$ cat config.mk
export PLATFORM = asap7
export DESIGN_NAME = shazam_frame_scheduler_flat
export DESIGN_NICKNAME = d
export VERILOG_FILES = /design/src/rtl/shazam_frame_scheduler_if.sv /design/src/rtl/shazam_frame_scheduler.sv /design/src/flat_wrapper.sv
export SDC_FILE = /design/constraint.sdc
export NUM_CORES = 1
export LEC_CHECK = 0
export ABC_AREA = 0
export BUFFER_PORTS_ARGS = -buffer_cell BUFx2_ASAP7_75t_R
export CORE_AREA = 1 1 9.1 6.9
export CORNER = TC
export DETAILED_ROUTE_END_ITERATION = 12
export DIE_AREA = 0 0 10.1 7.9
export GPL_ROUTABILITY_DRIVEN = 0
export GPL_TIMING_DRIVEN = 1
export PLACE_DENSITY = 0.84
export SYNTH_ARGS = -nofsm -noshare
export SYNTH_HDL_FRONTEND = slang
export SYNTH_SLANG_ARGS = --single-unit
$ cat constraint.sdc
# times in ps, capacitances in fF
create_clock -name clk -period 605 [get_ports clk]
set_input_delay 60.5 -clock clk [delete_from_list [all_inputs] [get_ports clk]]
set_output_delay 60.5 -clock clk [all_outputs]
set_load 5 [all_outputs]
$ cat src/rtl/shazam_frame_scheduler_if.sv
// Signal bundle between shazam_frame_scheduler and the surrounding shazam datapath.
// master = scheduler side, slave = start/ADC/core/PISO/FIFO side.
// timeout_flag exists only when SHAZAM_FRAME_TIMEOUT_EN is defined.
interface shazam_frame_scheduler_if #(
  parameter int unsigned FIFO_AW = 16
);
  localparam int unsigned FREE_W = FIFO_AW + 1;

  logic              start;
  logic              adc_data_valid;
  logic              sample_valid_out;
  logic              core_run;
  logic              peaks_ready;
  logic [FREE_W-1:0] fifo_free;
  logic              piso_load;
  logic              piso_active;
  logic [15:0]       frame_count;
  logic              frame_done;
  logic              frame_abort;
  logic [2:0]        state_dbg;
`ifdef SHAZAM_FRAME_TIMEOUT_EN
  logic              timeout_flag;
`endif

  modport master (
    input  start,
    input  adc_data_valid,
    input  peaks_ready,
    input  fifo_free,
    input  piso_active,
    output sample_valid_out,
    output core_run,
    output piso_load,
    output frame_count,
    output frame_done,
    output frame_abort,
    output state_dbg
`ifdef SHAZAM_FRAME_TIMEOUT_EN
    ,
    output timeout_flag
`endif
  );

  modport slave (
    output start,
    output adc_data_valid,
    output peaks_ready,
    output fifo_free,
    output piso_active,
    input  sample_valid_out,
    input  core_run,
    input  piso_load,
    input  frame_count,
    input  frame_done,
    input  frame_abort,
    input  state_dbg
`ifdef SHAZAM_FRAME_TIMEOUT_EN
    ,
    input  timeout_flag
`endif
  );
endinterface

$ cat src/rtl/shazam_frame_scheduler.sv
// Frame scheduler for the shazam datapath (50 MHz write-clock domain).
// Gates FRAME_LEN ADC samples into the core, waits for peaks, loads the PISO
// once the FIFO can take a full set of maxima, then waits for the PISO to drain.
// Optional WAIT_PEAKS watchdog: define SHAZAM_FRAME_TIMEOUT_EN.
module shazam_frame_scheduler #(
  parameter int unsigned FRAME_LEN      = 512,
  parameter int unsigned MAXIMAS_COUNT  = 11,
  parameter int unsigned FIFO_AW        = 16
`ifdef SHAZAM_FRAME_TIMEOUT_EN
  ,
  parameter int unsigned TIMEOUT_CYCLES = 1000000
`endif
) (
  input logic                      clk,
  input logic                      rst_n,
  shazam_frame_scheduler_if.master bus
);

  localparam int unsigned FREE_W = FIFO_AW + 1;
  localparam int unsigned CNT_W  = $clog2(FRAME_LEN);
  localparam logic [FREE_W-1:0] ROOM_NEED   = FREE_W'(MAXIMAS_COUNT);
  localparam logic [CNT_W-1:0]  LAST_SAMPLE = CNT_W'(FRAME_LEN - 1);
`ifdef SHAZAM_FRAME_TIMEOUT_EN
  localparam int unsigned TO_W = 20;
  localparam logic [TO_W-1:0] TIMEOUT_LAST = TO_W'(TIMEOUT_CYCLES - 1);
`endif

  typedef enum logic [2:0] {
    IDLE       = 3'd0,
    CAPTURE    = 3'd1,
    WAIT_PEAKS = 3'd2,
    WAIT_ROOM  = 3'd3,
    LOAD       = 3'd4,
    DRAIN      = 3'd5
  } state_t;

  state_t           state;
  logic [CNT_W-1:0] sample_cnt;
  logic             drain_armed;
  logic [15:0]      frame_count_q;
  logic             core_run_q;
  logic             piso_load_q;
  logic             frame_done_q;
  logic             frame_abort_q;
  logic             room_ok_c;
  logic             last_sample_c;
`ifdef SHAZAM_FRAME_TIMEOUT_EN
  logic [TO_W-1:0]  wait_cnt;
  logic             timeout_q;
`endif

  // Full-width unsigned room test and final-sample detect.
  assign room_ok_c     = (bus.fifo_free >= ROOM_NEED);
  assign last_sample_c = bus.adc_data_valid && (sample_cnt == LAST_SAMPLE);

  // Frame sequencer: state, sample counter, frame counter and registered strobes.
  always_ff @(posedge clk) begin
    if (!rst_n) begin
      state         <= IDLE;
      sample_cnt    <= '0;
      drain_armed   <= 1'b0;
      frame_count_q <= '0;
      core_run_q    <= 1'b0;
      piso_load_q   <= 1'b0;
      frame_done_q  <= 1'b0;
      frame_abort_q <= 1'b0;
`ifdef SHAZAM_FRAME_TIMEOUT_EN
      wait_cnt      <= '0;
      timeout_q     <= 1'b0;
`endif
    end else begin
      piso_load_q   <= 1'b0;
      frame_done_q  <= 1'b0;
      frame_abort_q <= 1'b0;
      unique case (state)
        IDLE: begin
          if (bus.start) begin
            state      <= CAPTURE;
            sample_cnt <= '0;
            core_run_q <= 1'b1;
`ifdef SHAZAM_FRAME_TIMEOUT_EN
            timeout_q  <= 1'b0;
`endif
          end
        end
        CAPTURE: begin
          if (!bus.start) begin
            state         <= IDLE;
            core_run_q    <= 1'b0;
            frame_abort_q <= 1'b1;
          end else if (bus.adc_data_valid) begin
            if (last_sample_c) begin
              state      <= WAIT_PEAKS;
              sample_cnt <= '0;
`ifdef SHAZAM_FRAME_TIMEOUT_EN
              wait_cnt   <= '0;
`endif
            end else begin
              sample_cnt <= sample_cnt + CNT_W'(1);
            end
          end
        end
        WAIT_PEAKS: begin
          if (!bus.start) begin
            state         <= IDLE;
            core_run_q    <= 1'b0;
            frame_abort_q <= 1'b1;
          end else if (bus.peaks_ready) begin
            if (room_ok_c) begin
              state       <= LOAD;
              piso_load_q <= 1'b1;
            end else begin
              state <= WAIT_ROOM;
            end
          end
`ifdef SHAZAM_FRAME_TIMEOUT_EN
          else if (wait_cnt == TIMEOUT_LAST) begin
            state         <= IDLE;
            core_run_q    <= 1'b0;
            frame_abort_q <= 1'b1;
            timeout_q     <= 1'b1;
          end else begin
            wait_cnt <= wait_cnt + TO_W'(1);
          end
`endif
        end
        WAIT_ROOM: begin
          if (!bus.start) begin
            state         <= IDLE;
            core_run_q    <= 1'b0;
            frame_abort_q <= 1'b1;
          end else if (room_ok_c) begin
            state       <= LOAD;
            piso_load_q <= 1'b1;
          end
        end
        LOAD: begin
          state       <= DRAIN;
          drain_armed <= 1'b0;
        end
        DRAIN: begin
          // First DRAIN cycle gives the PISO time to raise output_active.
          if (!drain_armed) begin
            drain_armed <= 1'b1;
          end else if (!bus.piso_active) begin
            frame_done_q  <= 1'b1;
            frame_count_q <= frame_count_q + 16'd1;
            if (bus.start) begin
              state      <= CAPTURE;
              sample_cnt <= '0;
            end else begin
              state      <= IDLE;
              core_run_q <= 1'b0;
            end
          end
        end
        default: begin
          state      <= IDLE;
          core_run_q <= 1'b0;
        end
      endcase
    end
  end

  // Output mapping; sample gate is the only combinational path.
  assign bus.sample_valid_out = bus.adc_data_valid && (state == CAPTURE);
  assign bus.core_run         = core_run_q;
  assign bus.piso_load        = piso_load_q;
  assign bus.frame_count      = frame_count_q;
  assign bus.frame_done       = frame_done_q;
  assign bus.frame_abort      = frame_abort_q;
  assign bus.state_dbg        = state;
`ifdef SHAZAM_FRAME_TIMEOUT_EN
  assign bus.timeout_flag     = timeout_q;
`endif

endmodule

$ cat src/flat_wrapper.sv
// flat-port wrapper written by rule: the top's interface ports become plain ports
module shazam_frame_scheduler_flat 
#(
  parameter int unsigned FRAME_LEN      = 512,
  parameter int unsigned MAXIMAS_COUNT  = 11,
  parameter int unsigned FIFO_AW        = 16

)
  (clk, rst_n, bus_start, bus_adc_data_valid, bus_peaks_ready, bus_fifo_free, bus_piso_active, bus_sample_valid_out, bus_core_run, bus_piso_load, bus_frame_count, bus_frame_done, bus_frame_abort, bus_state_dbg);
  shazam_frame_scheduler_if #(.FIFO_AW(FIFO_AW)) bus_i ();
  input logic clk;
  input logic rst_n;
  input wire logic [$bits(bus_i.start)-1:0] bus_start;
  input wire logic [$bits(bus_i.adc_data_valid)-1:0] bus_adc_data_valid;
  input wire logic [$bits(bus_i.peaks_ready)-1:0] bus_peaks_ready;
  input wire logic [$bits(bus_i.fifo_free)-1:0] bus_fifo_free;
  input wire logic [$bits(bus_i.piso_active)-1:0] bus_piso_active;
  output wire logic [$bits(bus_i.sample_valid_out)-1:0] bus_sample_valid_out;
  output wire logic [$bits(bus_i.core_run)-1:0] bus_core_run;
  output wire logic [$bits(bus_i.piso_load)-1:0] bus_piso_load;
  output wire logic [$bits(bus_i.frame_count)-1:0] bus_frame_count;
  output wire logic [$bits(bus_i.frame_done)-1:0] bus_frame_done;
  output wire logic [$bits(bus_i.frame_abort)-1:0] bus_frame_abort;
  output wire logic [$bits(bus_i.state_dbg)-1:0] bus_state_dbg;
  assign bus_i.start = bus_start;
  assign bus_i.adc_data_valid = bus_adc_data_valid;
  assign bus_i.peaks_ready = bus_peaks_ready;
  assign bus_i.fifo_free = bus_fifo_free;
  assign bus_i.piso_active = bus_piso_active;
  assign bus_sample_valid_out = bus_i.sample_valid_out;
  assign bus_core_run = bus_i.core_run;
  assign bus_piso_load = bus_i.piso_load;
  assign bus_frame_count = bus_i.frame_count;
  assign bus_frame_done = bus_i.frame_done;
  assign bus_frame_abort = bus_i.frame_abort;
  assign bus_state_dbg = bus_i.state_dbg;
  shazam_frame_scheduler #(.FRAME_LEN(FRAME_LEN), .MAXIMAS_COUNT(MAXIMAS_COUNT), .FIFO_AW(FIFO_AW)) u_core (.clk(clk), .rst_n(rst_n), .bus(bus_i));
endmodule
==> results.yml, run 1 <==
power_and_ir_drop:
  p_per_area_nw_per_um2: 5670
  leakage_nw: 28.3
  ir_drop_v: 0.00148
layout:
  antenna_cells: 0
  finalNetCount: 283
  finalInstanceArea_um2: 30.3
  drive_gt1_share_pct: 34.9
  syn2layout_area_growth_pct: 17.6
floorplan:
  fp-row-count: 21
  ios: 47
  dieArea_um2: 79.8
  die_h_um: 7.90
  coreArea_um2: 45.6
  initial_core_util_pct: 56.5
  die_w_um: 10.1
cts:
  postCtsSetupBuffers: 0
  htree_levels: 2
  cts_root_buffer: "BUFx2"
  clk_path_buf_depth: 2
  ctsResizeCount: 0
  numCtsBuffers: 5
  clkTransAtPathRegs_ps: 33
  cts.sinks: 33
  ctsHoldBuffers: 0
  cts_tree: "done"
  insertion_delay_ps: 53
worst_setup_path:
  r2r_end: "u_core.bus.frame_count[15]"
  r2r_cells: 6
  cp_slowest_stage_delay_ps: 93
  crit_path_start_kind: "register"
  timing.rr.start: "u_core.bus.state_dbg[0]"
  cp_max_fo: 13
  slowest_stage: "DFFHQNx1"
  crit_chain: "INVx1 > AND3x1 > AND2x2 > BUFx2"
  worst_ep_required_time_ps: 545
  reg2reg_slack_ps: 226
  endpoint_kind: "output pin"
  worstSetupPathType: "reg2out"
  arrival_ps: 322
placement:
  place_area_um2: 29.6
  post-dp-hpwl_um: 357
  io_buffers: 46
hold_path:
  hold_path_class: "in2reg"
  holdPathEnd: "u_core.bus.frame_abort"
  holdCritStartpoint: "bus_start"
  hold-path-cell-count: 3
timing:
  max_slew_margin_pct: 64.3
  min_period_over_period_pct: 63.3
  final-setup-viol-count: 0
  max_freq_mhz: 2610
  worst_slew_pin_slew_ps: 114
  post-route-min-period_ps: 383
  rsz0062_at_grt: "false"
  tns_ps: 0
  slew_violations: 0
  skew_ps: 5.68
  hold_violations: 0
synthesis:
  ys.flop_type: "DFFHQNx1"
  syn_avg_cell_area_um2: 0.119
  yosys-top-cells-count: "37 x INVx1, 33 x DFFHQNx1, 18 x AND3x1"
  syn_area_um2: 25.8
  synthCells: 216
  synth_top_area_cell: "DFFHQNx1"
  ys_async_sr_fraction_pct: 0
  synth_nets: 239
  synth_area_leaders: "DFFHQNx1 37%, INVx1 6.3%, AND3x1 6.1%"
  ys_ff_latch: 33
  synth_seq_area_share_pct: 37.3
  yosysUniqueCellTypes: 27
  yosysTopAreaCellShare_pct: 37.3
  synth_most_common_cell: "INVx1"
  ys_warn_count: 1
global_route:
  gr-total-overflow: 0
  grt_max_degree: 33
  grt_pass1_wl_um: 780
  grt_pass1_vias: 1870
  grt.total_usage_pct: 7.64
routing:
  dr.pass1.iters: 3
  via_count: 1989
  routedWlPerCell_um: 1.52
  routed_wl_um: 462
  drt_iter0_markers: 64
  vias_per_cell: 6.56
  ant_nets: 0
  drcViolationCount: 0
status:
  status: "finished, final reports clean"
run:
  cap_violations: 0
==> area by class of cell <==
| cell class | count | area (um^2) |
|---|---|---|
| timing repair buffer | 46 | 3.35 |
| sequential | 33 | 9.62 |
| clock buffer | 6 | 0.569 |
| clock inverter | 2 | 0.146 |
| tap | 42 | 1.22 |
| inverter | 38 | 1.69 |
| fill | 254 | 15.3 |
| multi-input combinational | 136 | 13.7 |
==> power by group <==
part / total, mW / internal (mW) / leakage [nW] / switching [mW]
registers: 0.0792 / 0.0710 / 7.25 / 0.00827
clock network: 0.0394 / 0.0167 / 0.801 / 0.0227
logic: 0.0532 / 0.0237 / 20.3 / 0.0295
==> metrics by stage <==
| step | hold slack [ps] | cells | power, mW | utilization [%] | setup WS (ps) |
|---|---|---|---|---|---|
| after floorplan | 59.3 | 216 | 0.126 | - | 274 |
| after global placement | 62.4 | 295 | 0.134 | 64.9 | 232 |
| after detailed placement | 61.9 | 295 | 0.135 | 64.9 | 225 |
| after CTS | 41.3 | 303 | 0.171 | 66.5 | 224 |
| after global routing | 40.7 | 303 | 0.177 | 66.5 | 205 |
| final | 42.0 | 303 | 0.172 | 66.5 | 222 |
==> critical path: cells and delay by family (launching register included) <==
family,cells,cell delay (ps)
buffers and inverters,2,84
AND/OR/NAND/NOR,2,91
flip-flops,1,93
==> how the worst max path moves through the flow <==
| stage | startpoint | end | slack (ps) | cells past startpoint |
|---|---|---|---|---|
| final | u_core.bus.state_dbg[0] | bus_sample_valid_out | 222 | 4 |
| after global routing | u_core.bus.state_dbg[0] | bus_sample_valid_out | 205 | 4 |
| after CTS | u_core.bus.state_dbg[0] | bus_sample_valid_out | 224 | 4 |
| after detailed placement | u_core.bus.state_dbg[0] | u_core.bus.frame_count[15] | 225 | 6 |
| after global placement | u_core.bus.state_dbg[0] | u_core.bus.frame_count[15] | 232 | 6 |
| after floorplan | u_core.bus.frame_count[0] | u_core.bus.frame_count[15] | 274 | 7 |
==> cell usage in the layout, fill, tap and decap left out, types with 4 or more instances in the layout <==
cell type  Yosys  routed
AND2x2        14      14
AND3x1        18      18
AND4x1         6       6
AO21x1        14      14
BUFx2          7      51
DFFHQNx1      33      33
INVx1         37      37
NAND2x1        9       9
NOR2x1         5       5
OA211x2        7       7
OA21x2         4       4
OAI21x1        8       8
OR2x2          6       6
OR3x1         14      14
OR4x1         11      11
OR5x1          4       4
XNOR2x2        4       4
==> layer usage <==
layer	track usage [%]	routed length (um)
M2	17.9	180
M3	12.9	199
M4	2.84	50
M5	4.22	31
M6	0	0
M7	0	0
==> kinds of logic (layout without fill, tap and decap cells) <==
kind of cell,count (synthesis),in the layout,synth area share [%]
xor gates and xnor gates,6,6,3.85
AOI/OAI and AO/OA,40,40,17.0
buffers and inverters,47,92,9.45
DFF,33,33,37.3
and+or+nand+nor,90,90,32.4
==> state kept, by name, indices dropped and copies added (netlist names) <==
name,count
u_core.drain_armed,1
u_core.bus.piso_load,1
u_core.bus.frame_done,1
u_core.bus.frame_abort,1
u_core.sample_cnt,9
u_core.bus.state_dbg,3
u_core.bus.core_run,1
u_core.bus.frame_count,16
Power figures use the tool's default switching activity.
==> run 2, diff against run 1 <==
--- a/config.mk
+++ b/config.mk
@@ -5,15 +5,15 @@
 export SDC_FILE = /design/constraint.sdc
 export NUM_CORES = 1
 export LEC_CHECK = 0
-export ABC_AREA = 0
+export ABC_AREA = 1
 export BUFFER_PORTS_ARGS = -buffer_cell BUFx2_ASAP7_75t_R
-export CORE_AREA = 1 1 9.1 6.9
+export CORE_AREA = 1 1 10 7.5
 export CORNER = TC
 export DETAILED_ROUTE_END_ITERATION = 12
-export DIE_AREA = 0 0 10.1 7.9
+export DIE_AREA = 0 0 11 8.5
 export GPL_ROUTABILITY_DRIVEN = 0
 export GPL_TIMING_DRIVEN = 1
-export PLACE_DENSITY = 0.84
+export PLACE_DENSITY = 0.8
 export SYNTH_ARGS = -nofsm -noshare
 export SYNTH_HDL_FRONTEND = slang
 export SYNTH_SLANG_ARGS = --single-unit
==> constraint.sdc (replaced) <==
# times in ps, capacitances in fF
create_clock -name clk -period 397 [get_ports clk]
set_input_delay 39.7 -clock clk [delete_from_list [all_inputs] [get_ports clk]]
set_output_delay 39.7 -clock clk [all_outputs]
set_load 5 [all_outputs]
==> run 2 against run 1 <==
Net effect:
- via count increased by 9.2%
- design area grew 20%
- clock skew is 1.1 ps lower
- combinational power decreased by 8.3%
- area after synthesis up 19%
- total power increased by 45%
- utilization is 1.3 points lower
- non-clock buffer count rose by 1
- critical endpoint is now u_core.bus.frame_count[7]
- largest power group unchanged
==> results.yml, run 2 <==
status:
  status: "finished, final reports clean"
placement:
  pre_cts_slack_ps: 96.8
  place_area_um2: 35.1
  placed_cells: 351
  post-dp-hpwl_um: 432
  io_buffers: 46
worst_setup_path:
  worst_ep_required_time_ps: 439
  endpoint_kind: "register"
  arrival_ps: 345
  worstSetupPathType: "reg2reg"
  timing.rr.start: "u_core.bus.state_dbg[2]"
  cpMostUsedCell: "NAND2x2"
  r2r_end: "u_core.bus.frame_count[7]"
  cp_slowest_stage_delay_ps: 84
  slowest_stage: "DFFHQNx1"
  crit_chain: "INVx4 > NAND2x2 > NOR2x2 > NAND2x2 > OR3x2 > NOR2x2 > NAND2x2 > AND3x2"
  reg2reg_slack_ps: 94
  r2r_cells: 8
  crit_path_start_kind: "register"
  cp_max_fo: 9
synthesis:
  syn_avg_cell_area_um2: 0.117
  synth_area_leaders: "DFFHQNx1 31%, NAND2x1 9.7%, NOR2x1 9.1%"
  syn_area_um2: 30.7
  ys_warn_count: 1
  ys.flop_type: "DFFHQNx1"
  yosysTopAreaCellShare_pct: 31.4
  synth_seq_area_share_pct: 31.4
  ys_ff_latch: 33
  yosys-top-cells-count: "41 x INVx1, 34 x NAND2x1, 33 x DFFHQNx1"
  ys_async_sr_fraction_pct: 0
  synth_top_area_cell: "DFFHQNx1"
  yosysUniqueCellTypes: 30
  synth_most_common_cell: "INVx1"
  synth_nets: 285
  synthCells: 262
power_and_ir_drop:
  ir_drop_v: 0.00409
  p_per_area_nw_per_um2: 6870
  seqPwrFrac_pct: 42.3
  leakage_nw: 31.9
  swShare_pct: 27.9
  total_power_mw: 0.249
  clock_power_share_pct: 38.1
  p_int_mw: 0.180
  switching_power_mw: 0.0697
  power_frac_comb_pct: 19.6
timing:
  setup_ws_ps: 93.5
  post-route-min-period_ps: 303
  min_period_over_period_pct: 76.4
  hold_ws_ps: 10.7
  max_slew_margin_pct: 71.6
  worst_slew_pin_slew_ps: 91.0
  tns_ps: 0
  skew_ps: 4.57
  hold_violations: 0
  final-setup-viol-count: 0
  rsz0062_at_grt: "false"
  max_freq_mhz: 3300
  slew_violations: 0
layout:
  drive_gt1_share_pct: 30.7
  syn2layout_area_growth_pct: 18.4
  layout_common_cells: "51 x BUFx2, 41 x INVx1, 34 x NAND2x1"
  fill_cells: 292
  antenna_cells: 0
  largest_reg_flops: 16
  stdcell_count: 359
  utilization_pct: 65.2
  finalNetCount: 335
  finalInstanceArea_um2: 36.3
  layout_commonest_cell: "BUFx2"
global_route:
  use_m4_pct: 3.16
  top_usage_layer: "M2"
  grt_pass1_wl_um: 886
  grt.total_usage_pct: 7.27
  grt_use_m2_pct: 17.2
  grt_pass1_vias: 2147
  m3_usage_pct: 12.6
  grt_max_degree: 17
  gr-total-overflow: 0
cts:
  insertion_delay_ps: 53
  postCtsSetupBuffers: 0
  clk_path_buf_depth: 2
  numCtsBuffers: 5
  cts_root_buffer: "BUFx2"
  cts.sinks: 33
  clkTransAtPathRegs_ps: 33
  htree_levels: 2
  cts_tree: "done"
  ctsHoldBuffers: 0
  ctsResizeCount: 0
routing:
  wl_m4_um: 48
  routedWlPerCell_um: 1.45
  drt_iter0_markers: 43
  vias_per_cell: 6.05
  via_count: 2172
  m3RoutedLength_um: 218
  dr.pass1.iters: 4
  ant_nets: 0
  routed_wl_um: 522
  drcViolationCount: 0
  m2Wirelength_um: 226
floorplan:
  initial_core_util_pct: 55.1
  die_w_um: 11
  dieArea_um2: 93.5
  ios: 47
  coreArea_um2: 55.7
  die_h_um: 8.50
  fp-row-count: 23
hold_path:
  hold_path_class: "in2reg"
  holdPathEnd: "u_core.bus.piso_load"
  holdCritStartpoint: "bus_start"
  hold-path-cell-count: 2
run:
  cap_violations: 0
[run 2: cells by family after synthesis]
logic type             after synthesis  synth area share (%)
flip-flops                          33                  31.4
XOR/XNOR                             2                  1.05
buffers and inverters               51                  8.56
AND/OR/NAND/NOR                    130                  42.4
AO/OA/AOI/OAI                       46                  16.6
[run 2: cell type report]
| class | count | area, um^2 | area share [%] |
|---|---|---|---|
| clock buffers | 8 | 1.21 | 3.33 |
| well taps | 46 | 1.34 | 3.70 |
| flip-flops and latches | 33 | 9.62 | 26.5 |
| repair buffers | 47 | 3.44 | 9.48 |
| inverters | 47 | 2.26 | 6.23 |
| multi-input cells | 178 | 18.4 | 50.7 |
[run 2: worst max-delay path, delay by kind of cell (launching register included)]
kind	cells	cell delay (ps)
and+or+nand+nor	7	185
DFF	1	84
buffers and inverters	1	22
[run 2: power by group through the flow]
stage	Clock, mW	Combinational [mW]	Sequential, mW
finish	0.0950	0.0488	0.106
global route	0.0983	0.0512	0.106
CTS	0.0956	0.0491	0.106
detailed placement	0	0.0489	0.110
global placement	0	0.0490	0.110
floorplan	0	0.0429	0.108
[run 2: worst max path at each step]
stage                     cells past startpoint                        end               startpoint
after floorplan                               8  u_core.bus.frame_count[7]  u_core.bus.state_dbg[2]
after global placement                        8  u_core.bus.frame_count[7]  u_core.bus.state_dbg[2]
after detailed placement                      8  u_core.bus.frame_count[7]  u_core.bus.state_dbg[2]
after CTS                                     8  u_core.bus.frame_count[7]  u_core.bus.state_dbg[2]
after global routing                          8  u_core.bus.frame_count[7]  u_core.bus.state_dbg[2]
final                                         8  u_core.bus.frame_count[7]  u_core.bus.state_dbg[2]
[run 2: routing by layer]
| layer | vias to the layer above | part of all wire (%) |
|---|---|---|
| M7 | - | 0 |
| M6 | 0 | 0 |
| M5 | 0 | 5.4 |
| M4 | 35 | 9.2 |
| M3 | 116 | 42 |
| M2 | 1093 | 43 |
| M1 | 928 | - |
==> run 3, diff against run 2 <==
--- a/config.mk
+++ b/config.mk
@@ -7,13 +7,13 @@
 export LEC_CHECK = 0
 export ABC_AREA = 1
 export BUFFER_PORTS_ARGS = -buffer_cell BUFx2_ASAP7_75t_R
-export CORE_AREA = 1 1 10 7.5
+export CORE_AREA = 1 1 10.5 7.9
 export CORNER = TC
 export DETAILED_ROUTE_END_ITERATION = 12
-export DIE_AREA = 0 0 11 8.5
+export DIE_AREA = 0 0 11.5 8.9
 export GPL_ROUTABILITY_DRIVEN = 0
 export GPL_TIMING_DRIVEN = 1
-export PLACE_DENSITY = 0.8
+export PLACE_DENSITY = 0.76
 export SYNTH_ARGS = -nofsm -noshare
 export SYNTH_HDL_FRONTEND = slang
 export SYNTH_SLANG_ARGS = --single-unit
==> constraint.sdc (replaced) <==
# times in ps, capacitances in fF
create_clock -name clk -period 273 [get_ports clk]
set_input_delay 27.3 -clock clk [delete_from_list [all_inputs] [get_ports clk]]
set_output_delay 27.3 -clock clk [all_outputs]
set_load 5 [all_outputs]
==> run 3 against run 2 <==
Net effect:
- cell count rose by 4.7%
- sequential cell count did not move
- non-clock buffer count rose by 13
- combinational power rose by 74%
- worst hold slack got worse by 0.92 ps
- highest routed layer unchanged
==> results.yml, run 3 (same netlist as run 2, synthesis figures left out) <==
routing:
  m2Wirelength_um: 226
  wl_m4_um: 54
  routed_wl_um: 541
  vias_per_cell: 6.13
  dr.pass1.iters: 2
  via_count: 2306
  routedWlPerCell_um: 1.44
  ant_nets: 0
  drt_iter0_markers: 29
  m3RoutedLength_um: 235
  drcViolationCount: 0
worst_setup_path:
  worstSetupPathType: "reg2reg"
  cp_max_fo: 5
  reg2reg_slack_ps: 10
  timing.rr.start: "u_core.bus.state_dbg[2]"
  arrival_ps: 302
  endpoint_kind: "register"
  crit_path_start_kind: "register"
  r2r_end: "u_core.sample_cnt[6]"
  r2r_cells: 8
  worst_ep_required_time_ps: 313
placement:
  post-dp-hpwl_um: 452
  place_area_um2: 36.2
  io_buffers: 46
  pre_cts_slack_ps: 1.34
hold_path:
  hold-path-cell-count: 4
  holdPathEnd: "u_core.bus.state_dbg[0]"
  holdCritStartpoint: "bus_adc_data_valid"
  hold_path_class: "in2reg"
floorplan:
  die_h_um: 8.90
  die_w_um: 11.5
  coreArea_um2: 63.8
  fp-row-count: 25
  dieArea_um2: 102
  ios: 47
  initial_core_util_pct: 48.1
power_and_ir_drop:
  ir_drop_v: 0.00273
  leakage_nw: 33.5
  seqPwrFrac_pct: 45.4
  p_int_mw: 0.233
  swShare_pct: 30.4
  p_per_area_nw_per_um2: 8970
  clock_power_share_pct: 29.2
  power_frac_comb_pct: 25.4
  switching_power_mw: 0.102
global_route:
  gr-total-overflow: 0
  grt.total_usage_pct: 6.99
  top_usage_layer: "M2"
  grt_use_m2_pct: 16.1
  m3_usage_pct: 12.9
  grt_max_degree: 16
  grt_pass1_vias: 2298
  use_m4_pct: 2.71
  grt_pass1_wl_um: 954
cts:
  cts_root_buffer: "BUFx2"
  insertion_delay_ps: 52
  clkTransAtPathRegs_ps: 32
  clk_path_buf_depth: 2
  numCtsBuffers: 5
  cts_tree: "done"
  cts.sinks: 33
  htree_levels: 2
timing:
  setup_ws_ps: 10.4
  hold_violations: 0
  final-setup-viol-count: 0
  min_period_over_period_pct: 96.2
  max_slew_margin_pct: 75.7
  worst_slew_pin_slew_ps: 77.8
  slew_violations: 0
  hold_ws_ps: 9.79
  max_freq_mhz: 3810
  rsz0062_at_grt: "false"
  tns_ps: 0
  skew_ps: 5.31
  post-route-min-period_ps: 263
layout:
  multi_input_area_um2: 18.5
  finalInstanceArea_um2: 37.3
  seq_area_um2: 9.67
  syn2layout_area_growth_pct: 21.7
  antenna_cells: 0
  layout_common_cells: "52 x BUFx2, 41 x INVx1, 34 x NAND2x1"
  layout_commonest_cell: "BUFx2"
  largest_reg_flops: 16
  fill_cells: 373
  finalNetCount: 348
  drive_gt1_share_pct: 34.4
status:
  status: "finished, final reports clean"
run:
  cap_violations: 0
[run 3: worst max-delay path, cell delays in order (launching register included)]
cell and delay [ps]:
DFFHQNx2 76, INVx4 15, NAND2x2 14, NOR2x2 18, AO21x1 27, NOR2x2 20, AO21x2 35, INVx2 16
AND3x2 29
[run 3: layout make-up]
cell class,instances,area share (%)
multi-input cells,178,49.6
flip-flops and latches,33,25.9
repair buffers,60,12.4
inverters,47,6.05
well taps,50,3.91
clock buffers,8,2.15
[run 3: worst max-delay path by stage]
stage / startpoint / to
finish: u_core.bus.state_dbg[2] / u_core.sample_cnt[6]
global route: u_core.bus.state_dbg[1] / u_core.bus.frame_count[7]
CTS: u_core.bus.state_dbg[1] / bus_sample_valid_out
detailed placement: u_core.bus.state_dbg[1] / u_core.bus.frame_count[7]
global placement: u_core.bus.state_dbg[1] / u_core.bus.frame_count[7]
floorplan: u_core.bus.state_dbg[2] / u_core.sample_cnt[6]
[run 3: per-layer routing]
layer | up-vias | part of all wire (%)
M2 | 1196 | 42
M1 | 954 | -
M4 | 30 | 10
M5 | 0 | 4.6
M7 | - | 0
M6 | 0 | 0
M3 | 126 | 43
[run 3: stage by stage]
step | power, mW | cells | utilization [%]
global route | 0.343 | 376 | 58.5
global placement | 0.240 | 365 | 56.7
CTS | 0.335 | 375 | 58.4
floorplan | 0.219 | 262 | -
detailed placement | 0.240 | 365 | 56.7
finish | 0.335 | 376 | 58.5
[run 3: timing repair]
| action | in CTS | in global routing |
|---|---|---|
| gates cloned | 0 | 0 |
| endpoints found under the setup margin | 3 | 8 |
| hold buffers | 1 | 0 |
| hold endpoints to repair | 1 | 0 |
| setup buffers | 1 | 1 |
| gates resized for setup | 1 | 1 |
[run 3: power groups by stage]
stage | Sequential (mW) | Combinational, mW | Clock [mW]
floorplan | 0.157 | 0.0624 | 0
global placement | 0.159 | 0.0802 | 0
detailed placement | 0.159 | 0.0804 | 0
CTS | 0.152 | 0.0848 | 0.0978
global route | 0.152 | 0.0892 | 0.102
finish | 0.152 | 0.0849 | 0.0979
